===== src/rtl/fp_multiplier_pkg.sv =====
// fp_multiplier_pkg: float-format constants shared by the multiplier, divider and adder
package fp_pkg;
  localparam int EXP_W = 8;
  localparam int MAN_W = 23;
  localparam logic [9:0] EXP_BIAS = 10'd127;
  localparam logic [4:0] MUL_STEPS = 5'd24;
  localparam logic [4:0] MUL_DONE = 5'd25;
  localparam int SIGN_BIT = 31;
  localparam int EXP_MSB = 30;
  localparam int EXP_LSB = 23;
  localparam int MAN_MSB = 22;
  localparam int MAN_LSB = 0;
endpackage


===== src/rtl/fp_multiplier_if.sv =====
// fp_multiplier_if: run/stall request bus carrying operands x, y and product z
interface fp_multiplier_if;
  logic run;
  logic [31:0] x;
  logic [31:0] y;
  logic stall;
  logic [31:0] z;
  modport master (output run, x, y, input stall, z);
  modport slave (input run, x, y, output stall, z);
endinterface


===== src/rtl/fp_round_pack.sv =====
// fp_round_pack: normalise, round half-up and pack sign/exponent/mantissa into a single float
// ports: sign, zero (flush to 0), e (unbiased-sum exponent minus bias, 10-bit two's complement),
//        m (26-bit raw mantissa, leading one in bit 25 or 24), z (packed result)
module fp_round_pack (
  input  logic        sign,
  input  logic        zero,
  input  logic [9:0]  e,
  input  logic [25:0] m,
  output logic [31:0] z
);
  logic [24:0] z0;
  logic [24:0] r;
  logic [9:0]  e1;
  assign z0 = m[25] ? m[25:1] : m[24:0];
  // r is (z0 + 1) >> 1: r[24] is the rounding carry, r[23] the leading one
  assign r  = {1'b0, z0[24:1]} + {24'd0, z0[0]};
  assign e1 = e + {9'd0, m[25]} + {9'd0, r[24]};
  assign z  = zero ? 32'h0 :
              (e1[9] || e1 == 10'd0) ? 32'h0 :
              (e1 >= 10'd255) ? {sign, 8'hFF, 23'h0} :
              {sign, e1[7:0], r[23] ? r[22:0] : 23'h0};
endmodule


===== src/rtl/fp_multiplier.sv =====
// fp_multiplier: 25-cycle shift-add single-precision multiplier
// ports: clk, rst (async active-low), bus (run/x/y in, stall/z out)
module fp_multiplier
  import fp_pkg::*;
(
  input logic clk,
  input logic rst,
  fp_multiplier_if.slave bus
);
  logic [4:0]  s;
  logic [47:0] p;
  logic [24:0] sum;
  logic [9:0]  e;
  logic [7:0]  xe;
  logic [7:0]  ye;
  assign xe  = bus.x[EXP_MSB:EXP_LSB];
  assign ye  = bus.y[EXP_MSB:EXP_LSB];
  assign e   = {2'b0, xe} + {2'b0, ye} - EXP_BIAS;
  assign sum = {1'b0, p[47:24]} + (p[0] ? {2'b01, bus.y[MAN_MSB:MAN_LSB]} : 25'd0);
  assign bus.stall = bus.run & (s != MUL_DONE);
  always_ff @(posedge clk or negedge rst)
    if (!rst) begin
      s <= 5'd0;
      p <= 48'h0;
    end else begin
      s <= !bus.run ? 5'd0 : (s == MUL_DONE) ? s : s + 5'd1;
      if (bus.run && s == 5'd0) p <= {24'h0, 1'b1, bus.x[MAN_MSB:MAN_LSB]};
      else if (bus.run && s != MUL_DONE) p <= {sum, p[23:1]};
    end
  fp_round_pack u_round (
    .sign(bus.x[SIGN_BIT] ^ bus.y[SIGN_BIT]),
    .zero(xe == 8'd0 || ye == 8'd0),
    .e(e),
    .m(p[47:22]),
    .z(bus.z)
  );
endmodule


===== src/flat_wrapper.sv =====
// flat-port wrapper written by rule: the top's interface ports become plain ports
module fp_multiplier_flat import fp_pkg::*;
  (clk, rst, bus_run, bus_x, bus_y, bus_stall, bus_z);
  fp_multiplier_if bus_i ();
  input logic clk;
  input logic rst;
  input wire logic [$bits(bus_i.run)-1:0] bus_run;
  input wire logic [$bits(bus_i.x)-1:0] bus_x;
  input wire logic [$bits(bus_i.y)-1:0] bus_y;
  output wire logic [$bits(bus_i.stall)-1:0] bus_stall;
  output wire logic [$bits(bus_i.z)-1:0] bus_z;
  assign bus_i.run = bus_run;
  assign bus_i.x = bus_x;
  assign bus_i.y = bus_y;
  assign bus_stall = bus_i.stall;
  assign bus_z = bus_i.z;
  fp_multiplier u_core (.clk(clk), .rst(rst), .bus(bus_i));
endmodule

===== config.mk =====
export PLATFORM = ihp-sg13g2
export DESIGN_NAME = fp_multiplier_flat
export DESIGN_NICKNAME = d
export VERILOG_FILES = /design/src/rtl/fp_multiplier_pkg.sv /design/src/rtl/fp_multiplier_if.sv /design/src/rtl/fp_round_pack.sv /design/src/rtl/fp_multiplier.sv /design/src/flat_wrapper.sv
export SDC_FILE = /design/constraint.sdc
export NUM_CORES = 1
export LEC_CHECK = 0
export BUFFER_PORTS_ARGS = -buffer_cell sg13g2_buf_2
export CORE_UTILIZATION = 55
export CTS_CLUSTER_SIZE = 7
export DETAILED_ROUTE_END_ITERATION = 6
export PLACE_DENSITY_LB_ADDON = 0.25
export SETUP_SLACK_MARGIN = 0.1
export SKIP_CTS_REPAIR_TIMING = 1
export SYNTH_ARGS = -nofsm -noshare
export SYNTH_HDL_FRONTEND = slang
export SYNTH_SLANG_ARGS = --single-unit

===== constraint.sdc =====
create_clock -name clk -period 2.5 [get_ports clk]
set_input_delay 0.375 -clock clk [delete_from_list [all_inputs] [get_ports clk]]
set_output_delay 0.375 -clock clk [all_outputs]
set_load 0.02 [all_outputs]

-- Word level (Yosys, flattened, before mapping)
Cells that the tools add are included.
- bits in registers: 53
- bits of input ports: 67
- output and inout port bits: 33
- logic and storage cells: 34
- $add $sub $neg: 7
- order comparisons: 1
- eq/ne operators: 3
- mux-type cells: 10
- bitwise gates (word level): 2
- reductions and logical operators: 9
- operator list (operator ; count):
    $mux W48 ; 2
    $mux W32 ; 2
    $mux W31 ; 1
    $add A24 B1 Y25 ; 1
    $add A24 B25 Y25 ; 1
    $mux W25 ; 1
    $mux W24 ; 1
    $mux W23 ; 1
    $add A10 B1 Y10 ; 2
    $logic_not A8 Y1 ; 2
    $ge A10 B8 Y1 const B ; 1
    $logic_not A10 Y1 ; 1
    $mux W5 ; 2
    $sub A10 B7 Y10 const B ; 1
    $add A8 B8 Y9 ; 1
    $add A5 B1 Y5 const B ; 1
    $eq A5 B5 Y1 const B ; 1
    $logic_not A5 Y1 ; 1
    $ne A5 B5 Y1 const B ; 1
    $logic_and A1 B1 Y1 ; 2
    $logic_or A1 B1 Y1 ; 2
    $ne A2 B2 Y1 const B ; 1
    $reduce_bool A2 Y1 ; 1
    $and A1 B1 Y1 ; 1
    $xor A1 B1 Y1 ; 1

-- Logic depth before layout (Yosys ltp)
Gate-level depths: netlist (run 1).
- depth in word-level cells: 8
- depth in mapped cells: 16
- depth with buffers taken out: 10

-- By module
Synthesis (run 1) repeated with hierarchy kept, for this count alone.
- cells, all modules: 903
- area total of the unflattened synthesis: 11097.9 um2
- modules (own cells, without submodules) (module ; times used ; cells an instance ; area an instance (um2) ; seq. area each (um2)):
    fp_multiplier ; 1 ; 616 ; 8195.2 ; 2596.4
    fp_round_pack ; 1 ; 287 ; 2902.7 ; 0.0

-- Worst setup path after synthesis (run 1)
OpenSTA, ideal clock, no wires.
- path type: input to output
- from: input bus_y[23]
- to: output bus_z[14]
- data arrival time: 2305 ps
- data required time: 2125 ps
- path slack: -180 ps
- cell stages on the path: 15
- cell sequence: buf_2 and2_1 buf_1 a221oi_1 a21oi_1 a22oi_1 buf_1 nor2_2 xor2_1 mux2_1 a22oi_1 nand3_1 buf_2 buf_4 a221oi_1
- longest elaborated chain between the ends: 8
- RTL lines (element ; RTL line ; RTL):
    from (decl) ; flat_wrapper.sv:9 ; input wire logic [$bits(bus_i.y)-1:0] bus_y;
    $add A8 B8 Y9 ; fp_multiplier.sv:18 ; assign e = {2'b0, xe} + {2'b0, ye} - EXP_BIAS;
    $sub A10 B7 Y10 ; fp_multiplier.sv:18 ;
    $add A10 B1 Y10 (2 in series) ; fp_round_pack.sv:17 ; assign e1 = e + {9'd0, m[25]} + {9'd0, r[24]};
    $ge A10 B8 Y1 or $logic_not A10 Y1 (tied branches) ; fp_round_pack.sv:20, fp_round_pack.sv:19 ;
    $mux W31 or $logic_or A1 B1 Y1 (tied branches) ; fp_round_pack.sv:20, fp_round_pack.sv:19 ;
    $mux W32 ; fp_round_pack.sv:19 ; (e1[9] || e1 == 10'd0) ? 32'h0 :
    $mux W32 (*) ; fp_round_pack.sv:18 ; assign z = zero ? 32'h0 :
    to (decl) ; flat_wrapper.sv:11 ; output wire logic [$bits(bus_i.z)-1:0] bus_z;
Mark *: on every way between the ends. The rest lies on a longest branch, timed or not.

-- Worst setup path after layout (run 1)
- from: register u_core.p[47]
- to: output bus_z[6]
- longest elaborated chain between the ends: 7
- RTL lines (element ; RTL line ; RTL):
    from (decl) ; fp_multiplier.sv:11 ; logic [47:0] p;
    from (signal assigned) ; fp_multiplier.sv:27 ; if (bus.run && s == 5'd0) p <= {24'h0, 1'b1, bus.x[MAN_MSB:MAN_LSB]};
    from (signal assigned) ; fp_multiplier.sv:28 ; else if (bus.run && s != MUL_DONE) p <= {sum, p[23:1]};
    $mux W25 ; fp_round_pack.sv:14 ; assign z0 = m[25] ? m[25:1] : m[24:0];
    $add A24 B1 Y25 ; fp_round_pack.sv:16 ; assign r = {1'b0, z0[24:1]} + {24'd0, z0[0]};
    $add A10 B1 Y10 ; fp_round_pack.sv:17 ;
    $ge A10 B8 Y1 or $logic_not A10 Y1 (tied branches) ; fp_round_pack.sv:20, fp_round_pack.sv:19 ;
    $mux W31 or $logic_or A1 B1 Y1 (tied branches) ; fp_round_pack.sv:20, fp_round_pack.sv:19 ;
    $mux W32 (*) ; fp_round_pack.sv:19 ;
    $mux W32 (*) ; fp_round_pack.sv:18 ;
Marked as above.

==> results of run 1 <==
flip-flops by register name, indices dropped and copies added, names as in the netlist:
register / flops
u_core.s: 5
u_core.p: 48
final cells by class:
cell class	count	area [um^2]
timing repair buffer	294	2750
sequential	53	2600
clock inverter	3	16.3
multi-input combinational	814	8240
fill	1171	7080
inverter	23	125
clock buffer	9	212
worst max path at each step:
stage                            start         to  slack [ns]  depth (start not counted)
final                     u_core.p[47]   bus_z[6]       -0.30                         15
after floorplan           u_core.p[47]  bus_z[23]       -0.07                         14
after global routing      u_core.p[47]   bus_z[6]       -0.47                         15
after CTS                 u_core.p[47]  bus_z[23]       -0.35                         13
after detailed placement     bus_y[23]  bus_z[23]       -0.21                         13
after global placement       bus_y[23]  bus_z[23]        -0.1                         13
power breakdown:
group          switching [mW]  total (mW)  internal [mW]
combinational            1.57        2.68           1.11
sequential              0.101        1.59           1.49
clock                   0.214       0.483          0.269
total                    1.89        4.76           2.87
metrics by stage:
stage                     cell area [um^2]  hold slack (ns)  TNS [ns]  instances  utilization
after detailed placement             13300            0.274     -3.56       1166        0.631
after CTS                            13500            0.284     -8.00       1178        0.642
final                                13900            0.279     -7.03       1196        0.663
after floorplan                      12000            0.260    -0.366        998            -
after global placement               13300            0.270    -0.690       1166        0.631
after global routing                 13900            0.293    -11.54       1196        0.663
cell families (layout without fill, tap and decap cells):
| kind of cell | after synthesis | in the layout | synth area share |
|---|---|---|---|
| AOI/OAI and AO/OA | 282 | 282 | 0.239 |
| buffers and inverters | 131 | 329 | 0.0985 |
| xor gates and xnor gates | 78 | 78 | 0.0954 |
| muxes | 14 | 14 | 0.0220 |
| DFF | 53 | 53 | 0.219 |
| and+or+nand+nor | 440 | 440 | 0.326 |
per-layer routing:
layer / vias to the layer above / wire (um) / track usage
Metal5: - / 36 / 0
Metal4: 5 / 1180 / 0
Metal3: 236 / 12500 / 0.174
Metal2: 3377 / 13900 / 0.265
Metal1: 3902 / - / -
synth_stat cells (all sizes together), types with 7 or more instances:
| cell | count | area (um^2) |
|---|---|---|
| or2 | 30 | 272 |
| nand3b | 7 | 88.9 |
| mux2 | 14 | 261 |
| xor2 | 26 | 377 |
| dfrbpq | 53 | 2600 |
| and3 | 19 | 241 |
| xnor2 | 52 | 755 |
| a221oi | 34 | 494 |
| nor4 | 20 | 240 |
| and2 | 26 | 236 |
| nand2b | 15 | 136 |
| nor2b | 33 | 299 |
| o21ai | 126 | 1140 |
| a21oi | 92 | 846 |
| nor3 | 23 | 209 |
| nand3 | 32 | 290 |
| inv | 23 | 125 |
| buf | 108 | 1040 |
| nand4 | 20 | 218 |
| a21o | 18 | 229 |
| a22oi | 12 | 130 |
| nand2 | 148 | 1080 |
| nor2 | 57 | 417 |
worst register-to-register path, stage delays in order, from the launching register on:
cell,delay (ns)
dfrbpq_1,0.18
buf_1,0.12
buf_1,0.21
xor2_1,0.14
and3_1,0.13
o21ai_1,0.06
a21oi_1,0.20
nand4_1,0.23
and4_1,0.16
o21ai_1,0.20
a221oi_1,0.16
xnor2_1,0.14
o21ai_1,0.09
==> metrics, run 1 <==
outcome finished, violations left; failing checks setup timing; Setup WS post-layout -0.305 ns; H-tree depth 3; row count 38; most common cell after layout, fill and taps aside buf_1; DRT Pass-1 Iters 5; post-synth net total 1,065; share of cells above drive strength 1 0.137; Setup CP Type flop to primary output; Hold Crit Endpoint u_core.p[5]; crit end category primary output; Final Wtd Congestion 0.502; initial antenna violation count 0; Iter 0 DRT Violations roughly 490; vias per cell approximately 6.3; synthesis-stage register bit count 53; remaining global-route overflow 0; num tapcells 0; Vias 7,520; max cap viols 0; CP max FO 8; PD cells 341 nW/um^2; Clock Path Buffers 2; n_diodes 0; Worst-Margin Slew 0.276 ns; Tcrit/Tclk final 1.12; slowest cell on the critical path dfrbpq_2; Root Driver buf_8; largest net degree at the start of global routing 9; Crit path max-delay family simple AND/OR/NAND/NOR gates; final setup fails 31; final wirelength 27.7 mm; commonest non-fill, non-tap cells in the layout 173 x buf_1, 147 x nand2_1, 126 x o21ai_1; max-fanout violation count 0; area grow syn2layout 17.6%; Worst-path clk slew roughly 0.030 ns; Worst Hold Launch u_core.p[5]; CTS tree done; Worst Skew 0.00464 ns; sequential-to-total area share from yosys stat 0.219; Routed WL per cell 23.1 um; max incr delay on CP 0.22 ns; Pwr Total 4.76 mW; Mapped Avg Cell Area 11.9 um^2; leak pwr 510 nW; worst r2r path cells 12; die area around 33,000 um^2; die span in y 182 um; R2R Path End u_core.p[46]; Max Clk Rate approximately 360 MHz; CTS Buf Count 9; clock latency on the worst-skew pair 0.17 ns; Reg-to-Reg Start u_core.p[36]; HPWL after detailed placement 22.2 mm; clk sinks 53; final net count 1,262; Ys Warns 1; unrepaired setup endpoints after global routing yes; PortBufs 99; Reg2Reg Setup Slack 0.35 ns; Mapped Cells 998; Synth Flop Type dfrbpq_1; WP buf/inv 5; Post-Syn Area 11,900 um^2; core box area 21,000 um^2; max-slew violations 0; DRC violations left 0; post-route ant nets 0; pre-CTS setup slack -0.209 ns; hold depth 2; Initial Util 0.564; critical-path cell list mux2_2, nand4_1, buf_4, nor4_2, buf_2, nor3_1, o21ai_1, a21o_1, nand4_1, a22oi_1, nand3_1, buf_8, buf_16, a221oi_1, buf_2; Slew headroom 0.890; Final min period 2.80 ns; GRT Overall Usage 0.107; Final Hold Vio Count 0; Setup crit start kind flop; I/O pin count 100; Arrival @ worst endpoint 2.43 ns; Worst EP required 2.12 ns; first-pass GRT wire length around 43 mm; die width 182 um; Max VDD drop 7.62 mV; Worst Hold Class flop to flop; Netlist cell types 36; vias in the first global route 7,194
Power figures use the tool's default switching activity.
==> inputs of run 2 (changes only) <==
SETUP_SLACK_MARGIN = default   (was 0.1)
SKIP_CTS_REPAIR_TIMING = default   (was 1)
==> metrics, run 2 (synthesis results as in run 1) <==
outcome finished, violations left; failing checks setup timing; CTS Buf Count 9 (unchanged); Final Util 0.663 (about the same); Arrival @ worst endpoint 2.40 ns (-0.03 ns); n_diodes 0 (unchanged); area grow syn2layout 17.5% (about the same); first-pass GRT wire length 43.8 mm (+0.83%); DRT Metal2 WL 13.6 mm (-2.2%); share of cells above drive strength 1 0.142 (+0.00465); Worst Hold Class flop to flop; crit end category primary output; final wirelength 27.5 mm (-0.51%); GRT Overall Usage 0.109 (+0.00169); PD cells 340 nW/um^2 (-0.20%); row count 38 (unchanged); clk sinks 53 (unchanged); most common cell after layout, fill and taps aside buf_1; Vias 7,531 (+0.15%); CP max FO 8 (unchanged); post-route ant nets 0 (unchanged); I/O pin count 100 (unchanged); unrepaired setup endpoints after global routing yes; core box area 21,000 um^2 (unchanged); Worst-path clk slew 0.03 ns (about the same); Worst Skew 0.00321 ns (-0.00143 ns); num tapcells 0 (unchanged); final net count 1,251 (-0.87%); Final Wtd Congestion 0.508 (+1.1%); dpl cells 1,157 (-0.77%); die area 33,100 um^2 (unchanged); Setup crit start kind flop; non-filler instance count after layout 1,185 (-0.92%); Initial Util 0.564 (unchanged); Metal3 wire length 12.5 mm (about the same); initial antenna violation count 0 (unchanged); commonest non-fill, non-tap cells in the layout 158 x buf_1, 145 x nand2_1, 126 x o21ai_1; H-tree depth 3 (unchanged); Iter 0 DRT Violations 547 (+13%); max FFs per register 48 (unchanged); DRT Pass-1 Iters 5 (unchanged); hold_buf cts 0; Clock Path Buffers 2 (unchanged); CTS tree done; vias in the first global route 7,295 (+1.4%); vias per cell 6.36 (+1.1%); Setup WS post-layout -0.271 ns (+0.0333 ns); Tcrit/Tclk final 1.11 (-0.0133); Biggest register u_core.p; Worst-Margin Slew 0.316 ns (+0.0395 ns); leak pwr 513 nW (+0.67%); routed wl Metal4 1.33 mm (+12%); final setup fails 32 (+3.2%); Final Instance Area 13,900 um^2 (about the same); max-slew violations 0 (unchanged); die span in y 182 um (unchanged); Routed WL per cell 23.2 um (+0.41%); HPWL after detailed placement 22.1 mm (-0.22%); max cap viols 0 (unchanged); PortBufs 99 (unchanged); die width 182 um (unchanged); pre-CTS setup slack -0.140 ns (+0.0690 ns); remaining global-route overflow 0 (unchanged); Root Driver buf_8; Final Hold Vio Count 0 (unchanged); clock latency on the worst-skew pair 0.18 ns (about the same); placed inst area 13,100 um^2 (-1.3%); Final min period 2.77 ns (-0.0333 ns); largest net degree at the start of global routing 9 (unchanged); Worst EP required 2.12 ns (about the same); Setup CP Type flop to primary output; max-fanout violation count 0 (unchanged); Top Registers u_core.p x48, u_core.s x5; DRC violations left 0 (unchanged); Slew headroom 0.874 (-0.0158); Max VDD drop 8.93 mV (+17%); final hold slack 0.280 ns (+0.00116 ns); Max Clk Rate 361 MHz (+1.2%)
[run 2: critical path, stage by stage (launching register included)]
cell and delay, ns:
dfrbpq_2 0.22, mux2_2 0.16, nand4_1 0.15, buf_4 0.13, nor4_2 0.17, nor4_2 0.07, or4_1 0.24, buf_2 0.09
and3_1 0.09, mux2_1 0.12, a22oi_1 0.11, nand3_1 0.14, buf_8 0.13, buf_16 0.08, a221oi_1 0.16, buf_2 0.14
[run 2: cell type report]
type                    count  area [um^2]
multi-input cells         814         8220
fillers                  1166         7090
inverters                  23          125
repair buffers            283         2770
flip-flops and latches     53         2600
clock buffers               9          212
clock inverters             3         16.3
[run 2: where the power goes]
part | switching, mW | total, mW | internal, mW
Sequential | 0.104 | 1.59 | 1.49
Combinational | 1.56 | 2.68 | 1.11
Clock | 0.206 | 0.475 | 0.269
Total | 1.87 | 4.75 | 2.87
[run 2: metrics by stage]
| stage | setup TNS (ns) | total power, mW |
|---|---|---|
| 6_report | -6.68 | 4.75 |
| 5_1_grt | -11.58 | 5.08 |
| 3_3_place_gp | -0.386 | 4.06 |
| 3_5_place_dp | -2.40 | 4.09 |
| 4_1_cts | -6.42 | 4.63 |
| 2_1_floorplan | -0.329 | 3.50 |
[run 2: final timing paths]
kind,startpoint,to,slack [ns],cells after the start
worst max-delay path,u_core.p[47],bus_z[7],-0.27,15
worst max register to register,u_core.p[36],u_core.p[46],0.26,13
min in group asynchronous,rst,u_core.p[12],0.41,1
worst min register to register,u_core.p[10],u_core.p[10],0.28,2
worst min-delay path,u_core.p[10],u_core.p[10],0.28,2
max in group asynchronous,rst,u_core.p[37],1.44,4
[run 2: routing by layer]
layer / vias up / part of all wire / track usage
Metal1: 3869 / - / -
Metal2: 3392 / 0.50 / 0.268
Metal3: 264 / 0.45 / 0.176
Metal4: 6 / 0.048 / 0.00258
Metal5: - / 0.0019 / 0
[run 2: what timing repair did]
action,in CTS,in global routing
pin swaps,16,18
setup endpoints to repair,32,33
resized for setup,25,27
setup buffers,10,7
==> inputs of run 3 (changes only) <==
CORE_UTILIZATION = 56   (was 55)
CTS_BUF_LIST = sg13g2_buf_2 sg13g2_buf_4 sg13g2_buf_8   (was default)
==> metrics, run 3 (synthesis results as in run 1) <==
Seq pwr share 0.338 (+0.002); Initial Util 0.570 (+0.00560); DRC violations left 0 (unchanged); failing checks setup timing; max incr delay on CP 0.24 ns (about the same); Slew headroom 0.822 (-0.0516); final setup fails 31 (-3.1%); initial antenna violation count 0 (unchanged); Setup crit start kind flop; core box area 20,800 um^2 (-0.98%); fill count 1,137 (-2.5%); Iter 0 DRT Violations 465 (-15%); vias per cell 6.37 (+0.22%); Root Driver buf_8; vias in the first global route 7,376 (+1.1%); share of cells above drive strength 1 0.136 (-0.00602); area of the multi-input gates 8230 um^2 (+0.13%); Hold Crit Endpoint u_core.p[15]; Final Wtd Congestion 0.518 (+2.0%); Final min period 2.73 ns (-0.0365 ns); Worst Hold Launch u_core.p[15]; Vias 7,554 (+0.31%); outcome finished, violations left; Routed WL per cell 23.0 um (-0.74%); max cap viols 0 (unchanged); Max VDD drop 7.91 mV (-11%); final net count 1,252 (+0.080%); Switching Fraction 0.398 (+0.00302); Max Clk Rate 366 MHz (+1.3%); crit end category primary output; PD cells 342 nW/um^2 (+0.57%); max-slew violations 0 (unchanged); dpl cells 1,167 (+0.86%); Clock Path Buffers 2 (unchanged); worst r2r path cells 13 (unchanged); CTS Buf Count 9 (unchanged); slowest cell on the critical path or4_1; row count 38 (unchanged); most common cell after layout, fill and taps aside buf_1; Crit path max-delay family simple AND/OR/NAND/NOR gates; die span in y 181 um (-0.72%); CTS tree done; first-pass GRT wire length 44.0 mm (+0.59%); hold depth 2 (unchanged); Pwr Total 4.73 mW (-0.25%); H-tree depth 3 (unchanged); Biggest register u_core.p; unrepaired setup endpoints after global routing yes; Top Registers u_core.p x48, u_core.s x5; Sw Pwr 1.88 mW (+0.51%); max FFs per register 48 (unchanged); Reg-to-Reg Start u_core.p[36]; Worst EP required 2.12 ns (about the same); Worst-Margin Slew 0.445 ns (+0.129 ns); Worst-path clk slew 0.03 ns (about the same); Critical Path Stages 13 (-2); Seq. cell area 2600 um^2 (unchanged); Final Util 0.664 (+0.00110); cell internal pwr 2.85 mW (-0.75%); commonest non-fill, non-tap cells in the layout 165 x buf_1, 147 x nand2_1, 126 x o21ai_1; Clock Power Share 0.101 (about the same); largest net degree at the start of global routing 9 (unchanged); area grow syn2layout 16.6%; placed inst area 13,100 um^2 (unchanged); Final Instance Area 13,800 um^2 (-0.82%); WP buf/inv 3 (-2); CP max FO 8 (unchanged); die area 32,600 um^2 (-1.4%); Fin Setup TNS -5.65 ns (+1.03 ns); non-filler instance count after layout 1,186 (+0.084%); clk sinks 53 (unchanged); leak pwr 505 nW (-1.5%); HPWL after detailed placement 22.0 mm (-0.62%); Reg2Reg Setup Slack 0.21 ns (-0.05 ns); post-route ant nets 0 (unchanged); R2R Path End u_core.p[46]; Final Hold Vio Count 0 (unchanged); Worst Skew 0.00755 ns (+0.00434 ns); remaining global-route overflow 0 (unchanged); DRT Pass-1 Iters 4 (-1); Setup WS post-layout -0.235 ns (+0.0365 ns); clock latency on the worst-skew pair 0.18 ns (about the same); Worst Hold Class flop to flop; Arrival @ worst endpoint 2.36 ns (-0.04 ns); final wirelength 27.3 mm (-0.65%); critical-path cell list buf_1, o21ai_1, or2_1, nor4_2, nor4_2, or4_1, a21oi_2, nand2_1, a221oi_1, buf_2, mux2_1, a221oi_1, buf_2; I/O pin count 100 (unchanged); max-fanout violation count 0 (unchanged); combinational share of power 0.561 (-0.003); n_diodes 0 (unchanged); Setup CP Type flop to primary output; GRT Overall Usage 0.110 (+0.000685); num tapcells 0 (unchanged); die width 181 um (-0.72%); PortBufs 99 (unchanged); Tcrit/Tclk final 1.09 (-0.0146)
-- run 3: changes by cell type in the layout (fill, tap and decap cells not counted), sizes merged --
cell | previous run | this run
buf | 292 | 293
-- run 3: repair_timing --
action,4_1_cts,5_1_grt
resized for setup,37,12
pin swaps,21,9
endpoints found under the setup margin,32,32
hold buffers,0,0
setup buffers,8,0
-- run 3: worst max path at each step --
| stage | start | end | slack (ns) |
|---|---|---|---|
| 6_report | u_core.p[47] | bus_z[23] | -0.23 |
| 5_1_grt | u_core.p[47] | bus_z[7] | -0.45 |
| 4_1_cts | u_core.p[47] | bus_z[28] | -0.22 |
| 3_5_place_dp | u_core.p[47] | bus_z[7] | -0.16 |
| 3_3_place_gp | u_core.p[47] | bus_z[2] | -0.09 |
| 2_1_floorplan | u_core.p[47] | bus_z[23] | -0.07 |
-- run 3: cell type report --
type / count / share of cell area
timing repair buffer: 284 / 0.191
clock buffer: 9 / 0.0154
sequential: 53 / 0.188
inverter: 23 / 0.00905
clock inverter: 3 / 0.00118
multi-input combinational: 814 / 0.595
-- run 3: per-layer routing --
| metal | global-route usage | routed length, um | vias to the layer above |
|---|---|---|---|
| Metal1 | - | - | 3868 |
| Metal2 | 0.271 | 13900 | 3482 |
| Metal3 | 0.178 | 12500 | 202 |
| Metal4 | 0.000137 | 944 | 2 |
| Metal5 | 0 | 1 | - |
-- run 3: tightest hold or removal path: stages (launching register included) --
cell and delay [ns]:
dfrbpq_1 0.17, nand2_1 0.04, o21ai_1 0.04
-- run 3: stage by stage --
stage	hold WS (ns)	worst slack [ns]
2_1_floorplan	0.260	-0.0708
3_3_place_gp	0.270	-0.0946
3_5_place_dp	0.274	-0.161
4_1_cts	0.283	-0.217
5_1_grt	0.294	-0.450
6_report	0.280	-0.235
-- run 3: power groups by stage --
stage,combinational (mW),clock (mW),sequential [mW]
2_1_floorplan,1.95,0,1.55
3_3_place_gp,2.45,0,1.60
3_5_place_dp,2.47,0,1.61
4_1_cts,2.57,0.485,1.60
5_1_grt,2.93,0.511,1.62
6_report,2.66,0.479,1.60
